===== src/rtl/aes_fi_campaign_ctrl.sv =====
`default_nettype none
// ============================================================================
// aes_fi_campaign_ctrl -- golden run plus row/column/bit fault sweep of one aes_128 core
// Rev 1.0
// ============================================================================
module aes_fi_campaign_ctrl #(
  parameter int RST_CYCLES = 2,
  parameter int TIMEOUT    = 64,
  parameter int BIT_MAX    = 7
) (
  input  logic         clock,
  input  logic         reset,
  input  logic         start,
  input  logic [127:0] key,
  input  logic [127:0] data,
  input  logic         cfg_mode_FI,
  input  logic [3:0]   cfg_func_FI,
  input  logic [3:0]   cfg_round_FI,
  input  logic [3:0]   cfg_round_stop_FI,
  output logic         busy,
  output logic         campaign_done,
  output logic         campaign_error,
  output logic         core_reset,
  output logic [127:0] core_key,
  output logic [127:0] core_data,
  output logic         core_en_FI,
  output logic         core_mode_FI,
  output logic [3:0]   core_func_FI,
  output logic [3:0]   core_round_FI,
  output logic [3:0]   core_round_stop_FI,
  output logic [1:0]   core_row_FI,
  output logic [1:0]   core_column_FI,
  output logic [3:0]   core_bit_index_FI,
  input  logic [127:0] core_ciphertext,
  input  logic         core_done,
  input  logic         core_fault_detected,
  input  logic [3:0]   core_fault_location,
  output logic         res_valid,
  input  logic         res_ready,
  output logic         res_golden,
  output logic [1:0]   res_row,
  output logic [1:0]   res_column,
  output logic [3:0]   res_bit,
  output logic [127:0] res_ciphertext,
  output logic         res_detected,
  output logic [3:0]   res_location,
  output logic         res_corrupt,
  output logic         res_timeout,
  output logic [8:0]   cnt_detected,
  output logic [8:0]   cnt_silent,
  output logic [8:0]   cnt_masked,
  output logic [8:0]   cnt_timeout
);

  localparam int RCW = (RST_CYCLES > 1) ? $clog2(RST_CYCLES) : 1;
  localparam int TW  = (TIMEOUT > 1) ? $clog2(TIMEOUT) : 1;
  localparam logic [RCW-1:0] C_RST_LAST   = RCW'(RST_CYCLES - 1);
  localparam logic [TW-1:0]  C_TIMER_LAST = TW'(TIMEOUT - 1);
  localparam logic [3:0]     C_BIT_MAX    = 4'(BIT_MAX);
  localparam logic [8:0]     C_CNT_MAX    = 9'd511;

  typedef enum logic [2:0] {
    S_IDLE = 3'd0,
    S_RST  = 3'd1,
    S_RUN  = 3'd2,
    S_EMIT = 3'd3,
    S_NEXT = 3'd4,
    S_DONE = 3'd5
  } state_t;

  state_t         r_state, w_state_nxt;
  logic [127:0]   r_key, r_data, r_ct, r_golden_ct;
  logic           r_mode, r_golden, r_det, r_timeout, r_error;
  logic [3:0]     r_func, r_round, r_stop, r_bit, r_loc;
  logic [1:0]     r_row, r_col;
  logic [RCW-1:0] r_rst_cnt;
  logic [TW-1:0]  r_timer;
  logic [8:0]     r_cnt_det, r_cnt_sil, r_cnt_mask, r_cnt_to;
  logic           w_done_seen, w_timer_exp, w_last, w_corrupt;

  function automatic logic [8:0] sat_inc(input logic [8:0] v);
    return (v == C_CNT_MAX) ? v : v + 9'd1;
  endfunction

  // A done already high on the first RUN cycle is left over from the core's reset release.
  assign w_done_seen = core_done && (r_timer != '0);
  assign w_timer_exp = (r_timer == C_TIMER_LAST);
  assign w_last      = (r_row == 2'd3) && (r_col == 2'd3) && (r_bit == C_BIT_MAX);
  assign w_corrupt   = !r_golden && !r_timeout && (r_ct != r_golden_ct);

  always_ff @(posedge clock) begin
    if (reset) r_state <= S_IDLE;
    else       r_state <= w_state_nxt;
  end

  always_comb begin
    w_state_nxt   = r_state;
    busy          = 1'b0;
    campaign_done = 1'b0;
    core_reset    = 1'b1;
    core_en_FI    = 1'b0;
    res_valid     = 1'b0;
    case (r_state)
      S_IDLE: if (start) w_state_nxt = S_RST;
      S_RST: begin
        busy       = 1'b1;
        core_en_FI = !r_golden;
        if (r_rst_cnt == C_RST_LAST) w_state_nxt = S_RUN;
      end
      S_RUN: begin
        busy       = 1'b1;
        core_reset = 1'b0;
        core_en_FI = !r_golden;
        if (w_done_seen || w_timer_exp) w_state_nxt = S_EMIT;
      end
      S_EMIT: begin
        busy      = 1'b1;
        res_valid = 1'b1;
        if (res_ready) w_state_nxt = (r_golden && r_timeout) ? S_DONE : S_NEXT;
      end
      S_NEXT: begin
        busy        = 1'b1;
        w_state_nxt = (!r_golden && w_last) ? S_DONE : S_RST;
      end
      S_DONE: begin
        campaign_done = 1'b1;
        w_state_nxt   = S_IDLE;
      end
      default: w_state_nxt = S_IDLE;
    endcase
  end

  always_ff @(posedge clock) begin
    if (reset) begin
      r_key       <= '0;
      r_data      <= '0;
      r_mode      <= 1'b0;
      r_func      <= '0;
      r_round     <= '0;
      r_stop      <= '0;
      r_row       <= '0;
      r_col       <= '0;
      r_bit       <= '0;
      r_golden    <= 1'b0;
      r_rst_cnt   <= '0;
      r_timer     <= '0;
      r_ct        <= '0;
      r_golden_ct <= '0;
      r_det       <= 1'b0;
      r_loc       <= '0;
      r_timeout   <= 1'b0;
      r_error     <= 1'b0;
      r_cnt_det   <= '0;
      r_cnt_sil   <= '0;
      r_cnt_mask  <= '0;
      r_cnt_to    <= '0;
    end else begin
      case (r_state)
        S_IDLE: if (start) begin
          r_key      <= key;
          r_data     <= data;
          r_mode     <= cfg_mode_FI;
          r_func     <= cfg_func_FI;
          r_round    <= cfg_round_FI;
          r_stop     <= cfg_round_stop_FI;
          r_row      <= '0;
          r_col      <= '0;
          r_bit      <= '0;
          r_golden   <= 1'b1;
          r_rst_cnt  <= '0;
          r_error    <= 1'b0;
          r_cnt_det  <= '0;
          r_cnt_sil  <= '0;
          r_cnt_mask <= '0;
          r_cnt_to   <= '0;
        end
        S_RST: begin
          r_rst_cnt <= r_rst_cnt + 1'b1;
          r_timer   <= '0;
          r_timeout <= 1'b0;
        end
        S_RUN: begin
          r_rst_cnt <= '0;
          r_timer   <= r_timer + 1'b1;
          if (w_done_seen) begin
            r_ct  <= core_ciphertext;
            r_det <= core_fault_detected;
            r_loc <= core_fault_location;
          end else if (w_timer_exp) begin
            r_timeout <= 1'b1;
            r_ct      <= '0;
            r_det     <= 1'b0;
            r_loc     <= '0;
          end
        end
        S_EMIT: if (res_ready) begin
          if (r_golden) begin
            if (r_timeout) r_error     <= 1'b1;
            else           r_golden_ct <= r_ct;
          end else if (r_timeout)  r_cnt_to   <= sat_inc(r_cnt_to);
          else if (r_det)          r_cnt_det  <= sat_inc(r_cnt_det);
          else if (w_corrupt)      r_cnt_sil  <= sat_inc(r_cnt_sil);
          else                     r_cnt_mask <= sat_inc(r_cnt_mask);
        end
        S_NEXT: begin
          // The golden run occupies coordinate (0,0,0) without consuming it.
          if (r_golden) begin
            r_golden <= 1'b0;
          end else if (r_bit == C_BIT_MAX) begin
            r_bit <= '0;
            r_col <= r_col + 1'b1;
            if (r_col == 2'd3) r_row <= r_row + 1'b1;
          end else begin
            r_bit <= r_bit + 1'b1;
          end
        end
        default: ;
      endcase
    end
  end

  assign campaign_error     = r_error;
  assign core_key           = r_key;
  assign core_data          = r_data;
  assign core_mode_FI       = r_mode;
  assign core_func_FI       = r_func;
  assign core_round_FI      = r_round;
  assign core_round_stop_FI = r_stop;
  assign core_row_FI        = r_row;
  assign core_column_FI     = r_col;
  assign core_bit_index_FI  = r_bit;
  assign res_golden         = r_golden;
  assign res_row            = r_row;
  assign res_column         = r_col;
  assign res_bit            = r_bit;
  assign res_ciphertext     = r_ct;
  assign res_detected       = r_det;
  assign res_location       = r_loc;
  assign res_corrupt        = w_corrupt;
  assign res_timeout        = r_timeout;
  assign cnt_detected       = r_cnt_det;
  assign cnt_silent         = r_cnt_sil;
  assign cnt_masked         = r_cnt_mask;
  assign cnt_timeout        = r_cnt_to;

endmodule
`default_nettype wire

===== config.mk =====
export PLATFORM = asap7
export DESIGN_NAME = aes_fi_campaign_ctrl
export DESIGN_NICKNAME = d
export VERILOG_FILES = /design/src/rtl/aes_fi_campaign_ctrl.sv
export SDC_FILE = /design/constraint.sdc
export NUM_CORES = 1
export LEC_CHECK = 0
export ABC_AREA = 1
export BUFFER_PORTS_ARGS = -buffer_cell BUFx2_ASAP7_75t_R
export CORE_ASPECT_RATIO = 0.5
export CORE_MARGIN = 1.5
export CORE_UTILIZATION = 50
export CORNER = BC
export DETAILED_ROUTE_END_ITERATION = 16
export PLACE_DENSITY = 0.77
export SLEW_MARGIN = 20
export SYNTH_ARGS = -nofsm -noshare
export SYNTH_HDL_FRONTEND = slang
export SYNTH_SLANG_ARGS = --single-unit
export TNS_END_PERCENT = 1

===== constraint.sdc =====
# times in ps, capacitances in fF
create_clock -name clock -period 510 [get_ports clock]
set_input_delay 0 -clock clock [delete_from_list [all_inputs] [get_ports clock]]
set_output_delay 0 -clock clock [all_outputs]
set_load 1 [all_outputs]

==> results.yml, run 1 <==
timing:
  setup_violations: 0
  finalMaxSlewViolations: 0
  fmax_ghz: 2.58
  rsz0062_at_grt: "no"
  fin_hold_ws_ps: -30.0
  period_minus_slack_ps: 388
  finalCritPeriodShare_pct: 76.0
  fin_skew_ps: 10.2
  worst_pin_slew_ps: 209
  hold_viol: 279
  fin_tns_setup_ps: 0
  max_slew_margin_pct: 34.8
synthesis:
  yosysMostFrequentCell: "DFFHQNx1"
  syn_nets: 3494
  synth_common_cells: "DFFHQNx1 (587), OA21x2 (551), INVx1 (480)"
  synth-main-ff-cell: "DFFHQNx1"
  synth.distinct_cells: 37
  seq_area_frac_synth_pct: 42.2
  synth_top_area_share_pct: 42.2
  ys_async_sr_fraction_pct: 0
  synth.avg_cell_area_um2: 0.131
  yosysTopAreaCell: "DFFHQNx1"
  synthCells: 3087
  ys_ff_latch: 587
  yosys-top-cells-area: "DFFHQNx1 (42%), OA21x2 (14%), NAND2x1 (6.3%)"
  syn_area_um2: 406
  yosys_warnings: 1
clock_network:
  cts_setup_buffers: 0
  clk_latency_ps: 82
  hold_buffers: 807
  htreeDepth: 1
  cts_max_path_buffers: 3
  cts_made_buffers: 28
  cts.sinks: 587
  clk_root_buffer_cell: "BUFx8"
  cts.clk_slew.worst_paths_ps: 19
  cts_tree: "built"
  cts_resized: 0
drt:
  vias_per_cell: 6.98
  vias: 40466
  wl_per_cell_um: 2.64
  drt-initial-drc-count: 849
  routed-wl-m4_mm: 1.94
  routed-wl-m3_mm: 7.73
  routed_wl_mm: 15.3
  antenna_left: 0
  drc_errors: 0
  m2Wirelength_mm: 3.94
  first_pass_iters: 6
setup_path:
  cp_data_arrival_time_ps: 454
  worstRegToRegCells: 8
  cpMaxStageDelayCell: "DFFHQNx1"
  worstPathMaxFanout: 78
  worstPathRequired_ps: 576
  crit_buf_inv: 3
  cp-end-kind: "flip-flop"
  path_cells: "AND2x2 > AND3x4 > BUFx6f > BUFx16f > NOR2x1 > INVx1 > AO21x1 > NOR2x1"
  worstSetupPathDepth: 8
  startpoint_type: "flip-flop"
  path_delay_family: "buffers and inverters"
  slowest_delay_ps: 60
  crit_top_cell: "NOR2x1"
  critPathKind: "reg -> reg"
placed_design:
  dp_cells: 3969
  placed_area_um2: 462
  numPortBuffers: 869
  gp_congestion: 0.604
  dp_hpwl_mm: 8.47
grt:
  grt_pass1_wl_mm: 18.2
  grt_pass1_vias: 32480
  grt_usage_pct: 14.4
  grt_remaining_overflow: 0
  grt_max_degree: 134
layout:
  multi_input_area_um2: 197
  seq_area_um2: 171
  nNetsFinal: 5995
  drive_gt1_share_pct: 68.3
  fin_cells: 5794
  fillers: 2883
  stdcell_area_um2: 605
  num_antenna_cells: 0
  synthToLayoutAreaGrowth_pct: 49.0
floorplan:
  die_h_um: 23.1
  start_util_pct: 50.5
  core_area_um2: 804
  rows: 74
  chipWidth_um: 43.3
  ioPinCount: 870
  die-area_um2: 1000
run_status:
  status: "complete, but fails checks"
  violations: "negative hold slack"
power_and_ir_drop:
  leakage_nw: 401
  power_per_cell_area_nw_per_um2: 10200
  vdd_drop_max_uv: 6040
job:
  drv_cap: 0
min_path:
  hold_class: "in -> reg"
  hold_path_depth: 5
worst min-delay path, delay by kind of cell:
family / cells / cell delay [ps]
compound gates: 1 / 16
buf+inv: 4 / 47
power by group:
| group | switching, mW | leakage [nW] | internal (mW) | total (mW) |
|---|---|---|---|---|
| Sequential | 0.132 | 95.9 | 2.17 | 2.31 |
| Combinational | 1.22 | 293 | 1.31 | 2.52 |
| Clock | 0.656 | 12.2 | 0.659 | 1.32 |
metrics by stage:
stage	power (mW)	setup WS (ps)	util, %
6_report	6.14	122	75.3
5_1_grt	6.24	121	75.3
4_1_cts	5.81	162	66.4
3_5_place_dp	4.26	164	57.5
3_3_place_gp	4.24	167	57.5
2_1_floorplan	3.81	283	-
area by class of cell:
class | count | share of cell area, %
repair buffers | 2671 | 32.4
inverters | 497 | 3.67
flip-flops and latches | 587 | 28.3
multi-input cells | 1803 | 32.6
clock buffers | 45 | 1.94
clock inverters | 5 | 0.212
well taps | 186 | 0.897
cells by family after synthesis:
kind of cell	share of synthesized area [%]
flip-flops	42.2
XOR/XNOR	8.61
buffers and inverters	9.36
AO/OA/AOI/OAI	24.5
AND/OR/NAND/NOR	15.3
flip-flops by register name, indices dropped and copies added, names as in the netlist:
name,flops
core_data,128
core_key,128
r_golden_ct,128
res_ciphertext,128
cnt_detected,9
cnt_masked,9
cnt_silent,9
cnt_timeout,9
r_timer,6
core_bit_index_FI,4
core_func_FI,4
core_round_FI,4
core_round_stop_FI,4
res_location,4
r_state,3
core_column_FI,2
core_row_FI,2
campaign_error,1
core_mode_FI,1
r_rst_cnt,1
res_detected,1
res_golden,1
res_timeout,1
final timing paths:
kind                                   start                             to  slack, ps
hold / removal               cfg_round_FI[2]  core_round_FI[2]$_SDFFE_PP0P_        -30
hold reg to reg   cnt_masked[8]$_SDFFE_PP0P_     cnt_masked[8]$_SDFFE_PP0P_         37
setup / recovery     r_state[0]$_SDFFE_PP0P_   cnt_detected[5]$_SDFFE_PP0P_        122
setup reg to reg     r_state[0]$_SDFFE_PP0P_   cnt_detected[5]$_SDFFE_PP0P_        122
routing by layer:
layer	track usage [%]	up-vias	part of all wire, %
M2	25.9	20728	26
M1	-	14851	-
M5	7.76	6	11
M4	5.42	1143	13
M6	0	4	0
M3	31.2	3734	51
M7	0	-	0.052
placed cells by master (no fill, tap or decap), drive strengths merged, types with 21 or more instances in the layout:
cell type,n
AND2,160
AND3,48
AO21,21
AO22,135
AOI21,37
BUF,2716
DFFHQN,587
INV,499
NAND2,300
NOR2,142
OA21,551
OA211,137
OAI21,24
XNOR2,127
XOR2,91
Power figures use the tool's default switching activity.
==> inputs of run 2 (changes only) <==
- clock period: 510 -> 395 ps (I/O delays scaled with it)
==> results.yml, run 2 (same netlist as run 1, synthesis figures left out) <==
drt:
  drt-initial-drc-count: 836
  antenna_left: 0
  drc_errors: 0
  routed-wl-m4_mm: 2.03
  routed.top_layer: "M7"
  m2Wirelength_mm: 3.91
  routed-wl-m3_mm: 7.71
  first_pass_iters: 4
  wl_per_cell_um: 2.65
  routed_wl_mm: 15.4
  vias_per_cell: 7.02
  vias: 40740
floorplan:
  start_util_pct: 50.5
  die-area_um2: 1000
  rows: 74
  core_area_um2: 804
  die_h_um: 23.1
  chipWidth_um: 43.3
  ioPinCount: 870
clock_network:
  cts.sinks: 587
  cts.clk_slew.worst_paths_ps: 42
  cts_made_buffers: 27
  htreeDepth: 1
  cts_tree: "built"
  clk_latency_ps: 81
  clk_root_buffer_cell: "BUFx8"
  cts_max_path_buffers: 3
  cts_resized: 0
grt:
  grt_remaining_overflow: 0
  grt_usage_pct: 14.3
  grt_pass1_vias: 32689
  grt_max_degree: 89
  grt_pass1_wl_mm: 18.2
setup_path:
  path_delay_family: "buffers and inverters"
  path_cells: "AND2x2 > AND3x4 > INVx5 > BUFx3 > OA21x2 > BUFx2"
  worstReg2RegStart: "r_state[1]$_SDFFE_PP0P_"
  worstSetupEndpoint: "core_key[22]$_SDFFE_PP0P_"
  critPathLaunch: "r_state[1]$_SDFFE_PP0P_"
  startpoint_type: "flip-flop"
  worstRegToRegCells: 6
  worstPathMaxFanout: 88
  critPathKind: "reg -> reg"
  worstSetupPathDepth: 6
  r2r-end: "core_key[22]$_SDFFE_PP0P_"
  cpMaxStageDelayCell: "DFFHQNx1"
  cp-end-kind: "flip-flop"
  worstPathRequired_ps: 463
  crit_buf_inv: 3
  cp_data_arrival_time_ps: 447
  slowest_delay_ps: 61
  r2r_setup_slack_ps: 17
timing:
  fin_skew_ps: 9.60
  hold_viol: 221
  finalCritPeriodShare_pct: 95.8
  setup_violations: 0
  worst_pin_slew_ps: 213
  fmax_ghz: 2.64
  max_slew_margin_pct: 33.5
  finalMaxSlewViolations: 0
  fin_tns_setup_ps: 0
  period_minus_slack_ps: 378
  fin_hold_ws_ps: -32.1
  rsz0062_at_grt: "no"
layout:
  nNetsFinal: 6007
  stdcell_area_um2: 605
  post-route-util_pct: 75.3
  synthToLayoutAreaGrowth_pct: 49.1
  fillers: 2853
  layout_commonest_cell: "BUFx2"
  final_cell_mix: "BUFx2 (2648), DFFHQNx1 (587), OA21x2 (551)"
  drive_gt1_share_pct: 68.4
  num_antenna_cells: 0
power_and_ir_drop:
  leakage_nw: 403
  vdd_drop_max_uv: 7460
  power_per_cell_area_nw_per_um2: 13000
run_status:
  violations: "negative hold slack"
  status: "complete, but fails checks"
placed_design:
  numPortBuffers: 869
  gp_congestion: 0.608
  placed_area_um2: 463
  dp_hpwl_mm: 8.58
job:
  drv_cap: 0
min_path:
  hold_class: "in -> reg"
run 2: area by class of cell:
cell class | instances | area (µm²) | share of cell area, %
multi-input combinational | 1803 | 197 | 32.5
clock buffer | 42 | 11.4 | 1.89
sequential | 587 | 171 | 28.3
tap | 186 | 5.42 | 0.896
timing repair buffer | 2684 | 197 | 32.6
clock inverter | 6 | 0.758 | 0.125
inverter | 497 | 22.2 | 3.67
run 2: worst min path at each step:
| stage | from | end | slack, ps | cells past startpoint |
|---|---|---|---|---|
| floorplan | data[28] | core_data[28]$_SDFFE_PP0P_ | 6 | 1 |
| global placement | data[105] | core_data[105]$_SDFFE_PP0P_ | 17 | 2 |
| finish | key[18] | core_key[18]$_SDFFE_PP0P_ | -32 | 5 |
| detailed placement | data[53] | core_data[53]$_SDFFE_PP0P_ | 17 | 2 |
| CTS | core_ciphertext[32] | res_ciphertext[32]$_SDFFE_PP0P_ | -59 | 3 |
| global route | key[7] | core_key[7]$_SDFFE_PP0P_ | -33 | 5 |
run 2: worst min-delay path, cell delays in order:
cell and delay, ps:
BUFx2 11, BUFx2 13, BUFx2 13, OA21x2 16, BUFx2 14
run 2: power by group:
| group | switching (mW) | total, mW | internal, mW |
|---|---|---|---|
| clock | 0.822 | 1.65 | 0.831 |
| combinational | 1.58 | 3.26 | 1.69 |
| sequential | 0.171 | 2.98 | 2.81 |
| total | 2.57 | 7.89 | 5.32 |
run 2: what timing repair did:
action,CTS,global route
setup buffers,0,0
hold buffers,807,969
hold endpoints to repair,453,453
run 2: metal layers:
layer  GRT usage [%]  vias up
M1                 -    14874
M2              25.8    20662
M3              31.1     3989
M4              5.53     1175
M5              7.52       22
M6             0.250       18
M7                 0        -
run 2: through the flow:
stage	std cells	worst slack, ps	hold WS [ps]	total power [mW]
5_1_grt	5805	37.3	-33.4	8.02
3_5_place_dp	3981	90.2	17.1	5.49
3_3_place_gp	3981	96.0	17.0	5.48
2_1_floorplan	3087	168	5.57	4.92
6_report	5805	16.6	-32.1	7.89
4_1_cts	4836	77.6	-58.9	7.46
